### config.mk
export PLATFORM = ihp-sg13g2
export DESIGN_NAME = pipe_chain_flat
export DESIGN_NICKNAME = d
export VERILOG_FILES = /design/src/rtl/pipe_chain_if.sv /design/src/rtl/pipe_chain.sv /design/src/flat_wrapper.sv
export SDC_FILE = /design/constraint.sdc
export NUM_CORES = 1
export LEC_CHECK = 0
export ABC_AREA = 1
export BUFFER_PORTS_ARGS = -buffer_cell sg13g2_buf_2
export CAP_MARGIN = 10
export CORE_AREA = 18 18 172 175
export CTS_BUF_LIST = sg13g2_buf_4
export CTS_CLUSTER_DIAMETER = 30
export CTS_CLUSTER_SIZE = 7
export DETAILED_ROUTE_END_ITERATION = 6
export DIE_AREA = 0 0 190 193
export HOLD_SLACK_MARGIN = 0.15
export PLACE_DENSITY = 0.87
export SLEW_MARGIN = 20
export SYNTH_ARGS = -nofsm -noshare
export SYNTH_HDL_FRONTEND = slang
export SYNTH_SLANG_ARGS = --single-unit
### constraint.sdc
create_clock -name clk -period 3.3 [get_ports clk]
set_input_delay 0.495 -clock clk [delete_from_list [all_inputs] [get_ports clk]]
set_output_delay 0.495 -clock clk [all_outputs]
set_load 0.1 [all_outputs]
### src/rtl/pipe_chain_if.sv
`default_nettype none
// +----------------------------------------------------------------------------+
// | Module      : pipe_chain_if                                                |
// | Description : Upstream/downstream valid-ready handshake bundle for the      |
// |               elastic pipeline chain.                                      |
// | Revision    : 1.0 - initial release                                        |
// +----------------------------------------------------------------------------+
interface pipe_chain_if #(
  parameter int DATA_W = 32
);
  logic              in_valid;
  logic              in_ready;
  logic [DATA_W-1:0] in_data;
  logic              out_valid;
  logic              out_ready;
  logic [DATA_W-1:0] out_data;

  modport master (
    output in_valid, in_data, out_ready,
    input  in_ready, out_valid, out_data
  );

  modport slave (
    input  in_valid, in_data, out_ready,
    output in_ready, out_valid, out_data
  );
endinterface
`default_nettype wire

### src/rtl/pipe_chain.sv
`default_nettype none
// +----------------------------------------------------------------------------+
// | Module      : pipe_chain                                                   |
// | Description : Elastic valid/ready register chain with bubble collapse,     |
// |               per-slot flush, occupancy and saturating stall statistics.   |
// | Revision    : 1.0 - initial release                                        |
// +----------------------------------------------------------------------------+
module pipe_chain #(
  parameter int                NUM_STAGES = 4,
  parameter int                DATA_W     = 32,
  parameter logic [DATA_W-1:0] PRESET_VAL = '0,
  parameter int                CNT_W      = 16,
  localparam int               OCC_W      = $clog2(NUM_STAGES + 1)
) (
  input  logic                  clk,
  input  logic                  arst,
  input  logic                  en,
  pipe_chain_if.slave           bus,
  input  logic [NUM_STAGES-1:0] flush,
  output logic [NUM_STAGES-1:0] stage_valid,
  output logic [OCC_W-1:0]      occupancy,
  output logic [CNT_W-1:0]      stall_cnt
);

  localparam int              c_last    = NUM_STAGES - 1;
  localparam logic [CNT_W-1:0] c_cnt_max = '1;

  logic [NUM_STAGES-1:0] r_valid;
  logic [DATA_W-1:0]     r_data [NUM_STAGES];
  logic [OCC_W-1:0]      r_occ;
  logic [CNT_W-1:0]      r_stall;

  logic [NUM_STAGES-1:0] w_live;
  logic [NUM_STAGES-1:0] w_down;
  logic [NUM_STAGES-1:0] w_take;
  logic [NUM_STAGES-1:0] w_valid_nxt;
  logic [OCC_W-1:0]      w_occ_nxt;
  logic                  w_head_rdy;
  logic                  w_stall_inc;

  // A flushed slot is treated as empty for the whole cycle.
  assign w_live = r_valid & ~flush;

  // w_down[i] is the readiness of whatever sits after slot i (next slot or downstream).
  always_comb begin : comb_ready
    logic w_chain;
    w_chain = bus.out_ready;
    w_down  = '0;
    for (int i = NUM_STAGES - 1; i >= 0; i--) begin
      w_down[i] = w_chain;
      w_chain   = ~w_live[i] | w_chain;
    end
    w_head_rdy = w_chain;
  end

  always_comb begin : comb_next
    w_take      = '0;
    w_valid_nxt = '0;
    w_occ_nxt   = '0;
    w_take[0]   = bus.in_valid & en & w_head_rdy;
    for (int i = 1; i < NUM_STAGES; i++) begin
      w_take[i] = w_live[i-1] & w_down[i-1];
    end
    for (int i = 0; i < NUM_STAGES; i++) begin
      w_valid_nxt[i] = w_take[i] | (w_live[i] & ~w_down[i]);
      w_occ_nxt      = w_occ_nxt + OCC_W'(w_valid_nxt[i]);
    end
  end

  assign w_stall_inc = bus.out_valid & ~bus.out_ready & (r_stall != c_cnt_max);

  always_ff @(posedge clk or posedge arst) begin
    if (arst) begin
      r_valid <= '0;
      r_occ   <= '0;
      r_stall <= '0;
      for (int i = 0; i < NUM_STAGES; i++) begin
        r_data[i] <= PRESET_VAL;
      end
    end else if (en) begin
      r_valid <= w_valid_nxt;
      r_occ   <= w_occ_nxt;
      if (w_stall_inc) begin
        r_stall <= r_stall + CNT_W'(1);
      end
      // An incoming entry wins over a flush of the same slot.
      if (w_take[0]) begin
        r_data[0] <= bus.in_data;
      end else if (flush[0]) begin
        r_data[0] <= PRESET_VAL;
      end
      for (int i = 1; i < NUM_STAGES; i++) begin
        if (w_take[i]) begin
          r_data[i] <= r_data[i-1];
        end else if (flush[i]) begin
          r_data[i] <= PRESET_VAL;
        end
      end
    end
  end

  assign bus.in_ready  = en & w_head_rdy;
  assign bus.out_valid = en & w_live[c_last];
  assign bus.out_data  = r_data[c_last];
  assign stage_valid   = r_valid;
  assign occupancy     = r_occ;
  assign stall_cnt     = r_stall;

endmodule
`default_nettype wire

### src/flat_wrapper.sv
// flat-port wrapper written by rule: the top's interface ports become plain ports
module pipe_chain_flat 
#(
  parameter int                NUM_STAGES = 4,
  parameter int                DATA_W     = 32,
  parameter logic [DATA_W-1:0] PRESET_VAL = '0,
  parameter int                CNT_W      = 16,
  localparam int               OCC_W      = $clog2(NUM_STAGES + 1)
)
  (clk, arst, en, flush, stage_valid, occupancy, stall_cnt, bus_in_valid, bus_in_data, bus_out_ready, bus_in_ready, bus_out_valid, bus_out_data);
  pipe_chain_if #(.DATA_W(DATA_W)) bus_i ();
  input  logic clk;
  input  logic arst;
  input  logic en;
  input  logic [NUM_STAGES-1:0] flush;
  output logic [NUM_STAGES-1:0] stage_valid;
  output logic [OCC_W-1:0] occupancy;
  output logic [CNT_W-1:0] stall_cnt;
  input wire logic [$bits(bus_i.in_valid)-1:0] bus_in_valid;
  input wire logic [$bits(bus_i.in_data)-1:0] bus_in_data;
  input wire logic [$bits(bus_i.out_ready)-1:0] bus_out_ready;
  output wire logic [$bits(bus_i.in_ready)-1:0] bus_in_ready;
  output wire logic [$bits(bus_i.out_valid)-1:0] bus_out_valid;
  output wire logic [$bits(bus_i.out_data)-1:0] bus_out_data;
  assign bus_i.in_valid = bus_in_valid;
  assign bus_i.in_data = bus_in_data;
  assign bus_i.out_ready = bus_out_ready;
  assign bus_in_ready = bus_i.in_ready;
  assign bus_out_valid = bus_i.out_valid;
  assign bus_out_data = bus_i.out_data;
  pipe_chain #(.NUM_STAGES(NUM_STAGES), .DATA_W(DATA_W), .PRESET_VAL(PRESET_VAL), .CNT_W(CNT_W)) u_core (.clk(clk), .arst(arst), .en(en), .bus(bus_i), .flush(flush), .stage_valid(stage_valid), .occupancy(occupancy), .stall_cnt(stall_cnt));
endmodule
==> impl_metrics.yaml, run 1 <==
logic_synthesis:
  yosysWarnings: 1
  ys_seq_elements: 151
  synth_top_cell_by_area: "dfrbpq_1"
  avgSynthCellArea_sq_um: 16.3
  yosysUniqueCellTypes: 22
  synth_top_area_share: 0.613
  yosysSeqAreaShare: 0.613
  syn-num-nets: 780
  syn-cell-area_sq_um: 12100
  yosys-top-cells-area: "dfrbpq_1, o21ai_1, nand3_1, inv_1, buf_1"
  synth_cells: 739
critical_path:
  arrival_ns: 1.48
  critPathSlowestCell: "buf_2"
  worstPathRequired_ns: 2.80
  critical_path.cell_chain: "inv_1 -> nor3_1 -> nand2_1 -> nor2b_1 -> nand2_1 -> nand2_1 -> inv_1 -> buf_2"
  cp_max_fo: 4
  crit_family: "simple AND/OR/NAND/NOR gates"
  reg2reg_from: "u_core.stall_cnt[0]"
  cpMostUsedCell: "nand2_1"
  critPathLaunchType: "flop"
  endpoint_kind: "primary output"
  critPathKind: "reg2out"
  worstSetupStartpoint: "u_core.stage_valid[3]"
  cpPeakStageDelay_ns: 0.21
  cp_num_buf_inv: 3
run_status:
  violations: "fanout limit"
  status: "finished, violations left"
global_routing:
  grt_util_metal3: 0.114
  grt_first_pass_wirelength_mm: 28.9
  grt_max_degree: 17
  gr-usage-metal2: 0.164
  antenna_found_initial: 0
  grt-ovfl-total: 0
  track_usage: 0.0680
  busiest_layer: "Metal2"
  grt_pass1_vias: 4836
  use_metal4: 0
layout:
  num-fill-cells: 1270
  syn2layout_area_growth_pct: 13.4
  fin_area_sq_um: 13700
  layout.nets: 931
  n_antenna_cell: 0
  post_route_cells_drive_above_1_share: 0.169
  fin_util: 0.575
sta:
  period_needed_ns: 1.98
  max_freq_mhz: 506
  hold_viol: 0
  tightestPinTransition_ns: 0.359
  setup_slack_ns: 1.32
  hold_ws_ns: 0.282
  fin_crit_sh: 0.599
  drv_fanout: 1
  setup_viol: 0
  skew_ns: 0.0104
  relSlewSlack: 0.857
  fin_setup_tns_ns: 0
  slew_violations: 0
  rsz0062_at_grt: "no"
drt:
  routedWlPerCell_um: 20.3
  via_count: 4711
  dr.pass1.iters: 4
  drt_iter0_markers: 122
  drc_errors: 0
  ant_nets: 0
  routed_wirelength_mm: 18.2
  vias_per_cell: 5.25
placement:
  globalplace.congestion: 0.532
  pre_cts_slack_ns: 1.11
  port_buffers: 97
  placed_area_sq_um: 12900
  dp_hpwl_mm: 14.5
min_path:
  hold_class: "in2reg"
  hp-start: "bus_in_data[3]"
power_and_ir_drop:
  leakage_nw: 698
  peakVddDrop_v: 0.00296
  power.density_nw_per_um2: 298
floorplan:
  rows: 41
  core_area_sq_um: 23800
  start_util: 0.507
  num_io_pins: 98
  die_w_um: 190
  die_h_um: 193
  die-area_sq_um: 36700
  tap-cell-count: 0
run:
  maxCapViolations: 0
cts:
  cts_resized: 0
  cts-buffers-inserted: 49
  cts_sinks: 151
  clock_latency_ns: 0.38
  cts_max_level: 5
  postCtsSetupBuffers: 0
  clkTransAtPathRegs_ns: 0.04
  ctsHoldBuffers: 0
  tritoncts: "done"
  cts.path.max_buffers: 3
  cts-root-buf: "buf_4"
==> where the power goes <==
part	total, mW	internal, mW	switching, mW
combinational	0.403	0.106	0.297
clock	0.981	0.549	0.431
sequential	2.70	2.65	0.0528
==> layout by cell type (no fill, tap or decap), types with 2 or more instances in the layout <==
master,count
o21ai_1,142
a21oi_1,11
xnor2_1,12
nand2_1,63
nand2b_1,2
nand2_2,3
xor2_1,2
nor3_2,3
buf_1,75
a22oi_1,2
inv_1,161
buf_4,49
nor2_1,13
nor3_1,4
dfrbpq_1,151
nand3_1,100
nor2b_1,4
buf_2,97
==> worst register-to-register path, stage delays in order, from the launching register on <==
cell      delay (ns)
dfrbpq_1        0.25
nand2_2         0.11
nor3_2          0.12
nand4_1         0.24
nor3_2          0.18
nand3_1         0.19
nor3_2          0.13
nand2b_1        0.09
nand2_2         0.07
buf_1           0.15
buf_1           0.17
nand2_1         0.08
o21ai_1         0.04
==> sequential cells by signal, indices dropped and copies added, names as in the netlist <==
register,count
u_core.bus.out_data,32
u_core.occupancy,3
u_core.r_data,96
u_core.stage_valid,4
u_core.stall_cnt,16
==> cell type report <==
cell class	instances	area, sq um	share of cell area
Clock inverter	9	49.0	0.00358
Clock buffer	49	711	0.0520
Multi-Input combinational cell	364	3280	0.239
Inverter	152	827	0.0605
Sequential cell	151	7400	0.541
Timing Repair Buffer	172	1420	0.104
==> metal layers <==
| layer | share of wire | wire (um) | vias to the layer above |
|---|---|---|---|
| Metal2 | 0.53 | 9590 | 1923 |
| Metal1 | - | - | 2739 |
| Metal4 | 0.0092 | 168 | 0 |
| Metal3 | 0.46 | 8440 | 49 |
| Metal5 | 0 | 0 | - |
==> logic make-up after synthesis <==
| group | count (synthesis) | share of synthesized area |
|---|---|---|
| buffers and inverters | 224 | 0.116 |
| AO/OA/AOI/OAI | 155 | 0.117 |
| XOR/XNOR | 14 | 0.0168 |
| AND/OR/NAND/NOR | 195 | 0.138 |
| flip-flops | 151 | 0.613 |
==> synthesized netlist by cell type <==
cell type  count
a21oi_1       11
xor2_1         2
buf_4          1
nand2b_1       2
nand2_1       63
nor2_1        13
inv_1        152
nand3b_1       1
buf_2          3
buf_1         66
nor3_1         4
buf_8          2
nand4_1        1
a22oi_1        2
dfrbpq_1     151
o21ai_1      142
nand2_2        3
and2_1         1
nand3_1      100
xnor2_1       12
nor3_2         3
nor2b_1        4
==> stage by stage <==
step	total power [mW]	instances
2_1_floorplan	3.04	739
3_5_place_dp	3.13	839
6_report	4.08	897
3_3_place_gp	3.12	839
5_1_grt	4.23	897
4_1_cts	4.10	897
==> path summary, 6_finish.rpt <==
check,cells past startpoint,slack [ns],endpoint
min in group asynchronous,2,0.45,u_core.r_data[56]
worst max-delay path,8,1.32,bus_in_ready
worst max register to register,12,1.34,u_core.stall_cnt[1]
worst min-delay path,3,0.28,u_core.r_data[99]
max in group asynchronous,6,1.95,u_core.r_data[115]
worst min register to register,2,0.29,u_core.r_data[61]
No activity file was read; power rests on OpenSTA's default activity.
==> run 2, diff against run 1 <==
CORE_AREA = 18 18 164 167   (was 18 18 172 175)
DIE_AREA = 0 0 182 185   (was 0 0 190 193)
PLACE_DENSITY = 0.91   (was 0.87)
clock period = 2 ns   (was 3.3 ns; I/O delays follow)
==> run 2 against run 1 <==
The run still ends with fanout limit unresolved. Count of clock-buffer cells in the layout is the same. Critical path depth is the same. Non-clock buffer count grew 42. Clock power grew 66%. Global-route usage grew 1.5 points. Cell area grew 4.7%. Sequential power grew 65%. Register-to-register slack lost 1.2 ns. Combinational power grew 80%. Utilization grew 9.3 points. Clock skew grew 0.0045 ns. Highest routed layer unchanged.
==> impl_metrics.yaml, run 2 (synthesis gave the netlist of run 1 again) <==
critical_path:
  crit_end: "bus_in_ready"
  reg2reg_from: "u_core.stall_cnt[0]"
  crit_family: "simple AND/OR/NAND/NOR gates"
  critical_path.cell_chain: "inv_1 -> nor3_1 -> nand2_1 -> nor2b_1 -> nand2_1 -> nand2_1 -> inv_1 -> buf_2"
  crit_cells: 8
  cpPeakStageDelay_ns: 0.22
  cpMostUsedCell: "nand2_1"
  arrival_ns: 1.53
  endpoint_kind: "primary output"
  critPathLaunchType: "flop"
  worstPathRequired_ns: 1.70
  critPathSlowestCell: "nor3_1"
  worstSetupStartpoint: "u_core.stage_valid[3]"
  reg2regPathDepth: 10
  critPathKind: "reg2out"
  cp_max_fo: 4
  cp_num_buf_inv: 3
  r2r_setup_slack_ns: 0.19
  regToRegEndpoint: "u_core.stall_cnt[0]"
drt:
  routedWlPerCell_um: 21.5
  dr.pass1.iters: 4
  routed_wirelength_mm: 20.2
  ant_nets: 0
  via_count: 5042
  vias_per_cell: 5.37
  drc_errors: 0
  drt_iter0_markers: 280
power_and_ir_drop:
  power_mw: 6.82
  power.density_nw_per_um2: 476
  peakVddDrop_v: 0.00779
  leakage_nw: 536
layout:
  syn2layout_area_growth_pct: 18.7
  largest_register_ffs: 96
  top_register: "u_core.r_data"
  layout.nets: 973
  n_antenna_cell: 0
  fin_util: 0.668
  final_cell_mix: "inv_1, dfrbpq_1, o21ai_1"
  post_route_cells_drive_above_1_share: 0.167
  num-fill-cells: 988
  layout_commonest_cell: "inv_1"
floorplan:
  die-area_sq_um: 33700
  tap-cell-count: 0
  start_util: 0.563
  rows: 39
  core_area_sq_um: 21400
  die_w_um: 182
  die_h_um: 185
  num_io_pins: 98
global_routing:
  grt_pass1_vias: 5122
  grt_max_degree: 17
  track_usage: 0.0830
  grt_first_pass_wirelength_mm: 32.1
  antenna_found_initial: 0
  grt-ovfl-total: 0
placement:
  port_buffers: 97
  dp_hpwl_mm: 14.6
  globalplace.congestion: 0.539
  pre_cts_slack_ns: 0.210
sta:
  drv_fanout: 1
  skew_ns: 0.0149
  fin_crit_sh: 0.917
  rsz0062_at_grt: "no"
  hold_viol: 0
  relSlewSlack: 0.860
  hold_ws_ns: 0.276
  setup_slack_ns: 0.167
  fin_setup_tns_ns: 0
  period_needed_ns: 1.83
  slew_violations: 0
  max_freq_mhz: 545
  setup_viol: 0
  tightestPinTransition_ns: 0.350
run_status:
  status: "finished, violations left"
  violations: "fanout limit"
cts:
  cts_max_level: 5
  cts-buffers-inserted: 49
  cts.path.max_buffers: 3
  clkTransAtPathRegs_ns: 0.04
  cts-root-buf: "buf_4"
  clock_latency_ns: 0.39
  tritoncts: "done"
  cts_sinks: 151
  postCtsSetupBuffers: 0
run:
  maxCapViolations: 0
min_path:
  hold_class: "in2reg"
## run 2: changes by cell type in the layout (fill, tap and decap cells not counted)
cell and change:
buf_1 +4, dlygate4sd3_1 +34, buf_8 +1, inv_1 -1
inv_2 +1, buf_2 +3
## run 2: final cells by class
type,instances,area (sq um),share of cell area
flip-flops and latches,151,7400,0.516
multi-input cells,364,3280,0.229
repair buffers,214,2060,0.144
inverters,152,829,0.0579
clock buffers,49,711,0.0497
clock inverters,9,49.0,0.00342
## run 2: through the flow
step	area (sq um)	std cells
after CTS	14300	939
final	14300	939
after global placement	13000	847
after detailed placement	13000	847
after floorplan	12100	739
after global routing	14300	939
## run 2: timing repair
item / in CTS / in global routing
endpoints found under the hold margin: 34 / 0
gates resized for setup: 0 / 0
hold buffers: 34 / 0
## run 2: routing by layer
layer	wire, um	vias to the layer above	GRT usage
Metal5	0	-	0
Metal4	634	0	0.00301
Metal3	8860	86	0.130
Metal2	10700	2134	0.210
Metal1	-	2822	-
## run 2: worst min path at each step
| stage | from | cells past startpoint | end |
|---|---|---|---|
| 6_report | flush[1] | 4 | u_core.stage_valid[2] |
| 3_5_place_dp | u_core.r_data[110] | 2 | u_core.r_data[110] |
| 2_1_floorplan | u_core.r_data[100] | 2 | u_core.r_data[100] |
| 3_3_place_gp | u_core.r_data[95] | 2 | u_core.r_data[63] |
| 5_1_grt | flush[1] | 4 | u_core.stage_valid[2] |
| 4_1_cts | flush[1] | 4 | u_core.stage_valid[2] |
## run 2: power by group
group,internal [mW],switching [mW]
logic,0.216,0.509
clock network,0.906,0.728
registers,4.37,0.0905
total,5.49,1.33
## run 2: worst min-delay path, cell delays in order
cell,delay [ns]
buf_2,0.06
nor2b_1,0.05
a21oi_1,0.12
a21oi_1,0.08
==> run 3, diff against run 2 <==
CORE_AREA = 18 18 175 178   (was 18 18 164 167)
DIE_AREA = 0 0 193 196   (was 0 0 182 185)
PLACE_DENSITY = 0.81   (was 0.91)
==> run 3 against run 2 <==
Final cell count fell by 0.21%. Highest routed layer unchanged. The run still ends with fanout limit unresolved. Largest cell class unchanged. Critical path depth is the same. Clock skew is 0.0045 ns lower. Utilization down 9.3 points.
==> impl_metrics.yaml, run 3 (synthesis gave the netlist of run 1 again) <==
run_status:
  status: "finished, violations left"
  violations: "fanout limit"
critical_path:
  cp_num_buf_inv: 3
  cpPeakStageDelay_ns: 0.22
  critPathKind: "reg2out"
  critical_path.cell_chain: "inv_1 -> nor3_1 -> nand2_1 -> nor2b_1 -> nand2_1 -> nand2_1 -> inv_1 -> buf_2"
  critPathSlowestCell: "nor3_1"
  crit_family: "simple AND/OR/NAND/NOR gates"
  endpoint_kind: "primary output"
  cpMostUsedCell: "nand2_1"
  cp_max_fo: 4
  critPathLaunchType: "flop"
  arrival_ns: 1.52
  worstPathRequired_ns: 1.70
run:
  maxCapViolations: 0
sta:
  rsz0062_at_grt: "no"
  drv_fanout: 1
  skew_ns: 0.0104
  hold_viol: 0
  relSlewSlack: 0.843
  slew_violations: 0
  setup_viol: 0
  fin_setup_tns_ns: 0
  fin_crit_sh: 0.912
  period_needed_ns: 1.82
  tightestPinTransition_ns: 0.393
  max_freq_mhz: 548
layout:
  fin_util: 0.575
  top_register: "u_core.r_data"
  regArea_sq_um: 7400
  layout_commonest_cell: "inv_1"
  syn2layout_area_growth_pct: 18.4
  layout.nets: 971
  post_route_cells_drive_above_1_share: 0.170
  final_cell_mix: "inv_1, dfrbpq_1, o21ai_1"
  multi_input_area_sq_um: 3280
  n_antenna_cell: 0
  num-fill-cells: 1307
  largest_register_ffs: 96
drt:
  vias_per_cell: 5.20
  via_count: 4871
  dr.pass1.iters: 5
  routed_wirelength_mm: 18.9
  routedWlPerCell_um: 20.2
  ant_nets: 0
  drc_errors: 0
  drt_iter0_markers: 164
global_routing:
  grt_pass1_vias: 5060
  track_usage: 0.0686
  grt_max_degree: 17
  antenna_found_initial: 0
  grt-ovfl-total: 0
  grt_first_pass_wirelength_mm: 30.4
cts:
  cts-buffers-inserted: 49
  cts_max_level: 5
  clkTransAtPathRegs_ns: 0.04
  postCtsSetupBuffers: 0
  cts.path.max_buffers: 3
  cts_sinks: 151
  cts_resized: 0
  cts-root-buf: "buf_4"
  tritoncts: "done"
  clock_latency_ns: 0.38
  ctsHoldBuffers: 33
min_path:
  hold_class: "in2reg"
power_and_ir_drop:
  leakage_nw: 740
  comb_power_share: 0.105
  pwr-share-clk: 0.240
  p_switching_mw: 1.30
  power.density_nw_per_um2: 475
  power.internal_mw: 5.49
  switching_share: 0.192
  peakVddDrop_v: 0.00459
  p_seq_frac: 0.656
floorplan:
  die-area_sq_um: 37800
  core_area_sq_um: 24800
  num_io_pins: 98
  rows: 42
  die_h_um: 196
  tap-cell-count: 0
  start_util: 0.486
  die_w_um: 193
placement:
  globalplace.congestion: 0.536
  dp_hpwl_mm: 14.3
  port_buffers: 97
[run 3: cell count changes in the layout (fill, tap and decap cells not counted), sizes merged]
| cell | delta |
|---|---|
| buf | -1 |
| dlygate4sd3 | -1 |
[run 3: through the flow]
stage          worst slack (ns)  instance area, sq um  power, mW  cells  hold slack [ns]
5_1_grt                  0.0176                 14300       7.03    937            0.159
2_1_floorplan            0.0716                 12100       5.00    739            0.268
3_3_place_gp              0.272                 13000       5.15    846            0.280
4_1_cts                   0.175                 14300       6.82    937            0.182
6_report                  0.175                 14300       6.79    937            0.192
3_5_place_dp              0.230                 13000       5.17    846            0.281
[run 3: worst paths after layout]
path	endpoint	cells after the start	slack [ns]	start
worst min register to register	u_core.r_data[106]	2	0.29	u_core.r_data[106]
min in group asynchronous	u_core.r_data[52]	3	0.32	arst
max in group asynchronous	u_core.occupancy[1]	5	1.16	arst
worst max-delay path	bus_in_ready	8	0.18	u_core.stage_valid[3]
worst max register to register	u_core.stall_cnt[1]	11	0.20	u_core.stall_cnt[0]
worst min-delay path	u_core.r_data[64]	3	0.19	en
[run 3: layout make-up]
cell class,count,area share
clock buffer,49,0.0498
clock inverter,9,0.00343
inverter,152,0.0580
multi-input combinational,364,0.229
sequential,151,0.518
timing repair buffer,212,0.142
[run 3: power by group through the flow]
stage,clock network (mW),logic [mW],registers [mW]
CTS,1.65,0.717,4.45
finish,1.63,0.712,4.45
global route,1.78,0.778,4.47
floorplan,0,0.359,4.64
global placement,0,0.665,4.49
detailed placement,0,0.673,4.49
[run 3: per-layer routing]
layer / wire length, um / vias to the layer above / global-route usage
Metal2: 9850 / 1989 / 0.162
Metal3: 8710 / 58 / 0.116
Metal4: 342 / 0 / 0
Metal5: 0 / - / 0
Metal1: - / 2824 / -
[run 3: worst register-to-register path: stages, from the launching register on]
cell      delay (ns)
dfrbpq_1        0.23
nand2_2         0.10
nor3_2          0.13
nand4_1         0.24
nor3_2          0.16
nand3_1         0.18
nor3_2          0.13
nand2b_1        0.09
nand2_2         0.08
buf_1           0.18
nand2_1         0.08
o21ai_1         0.05
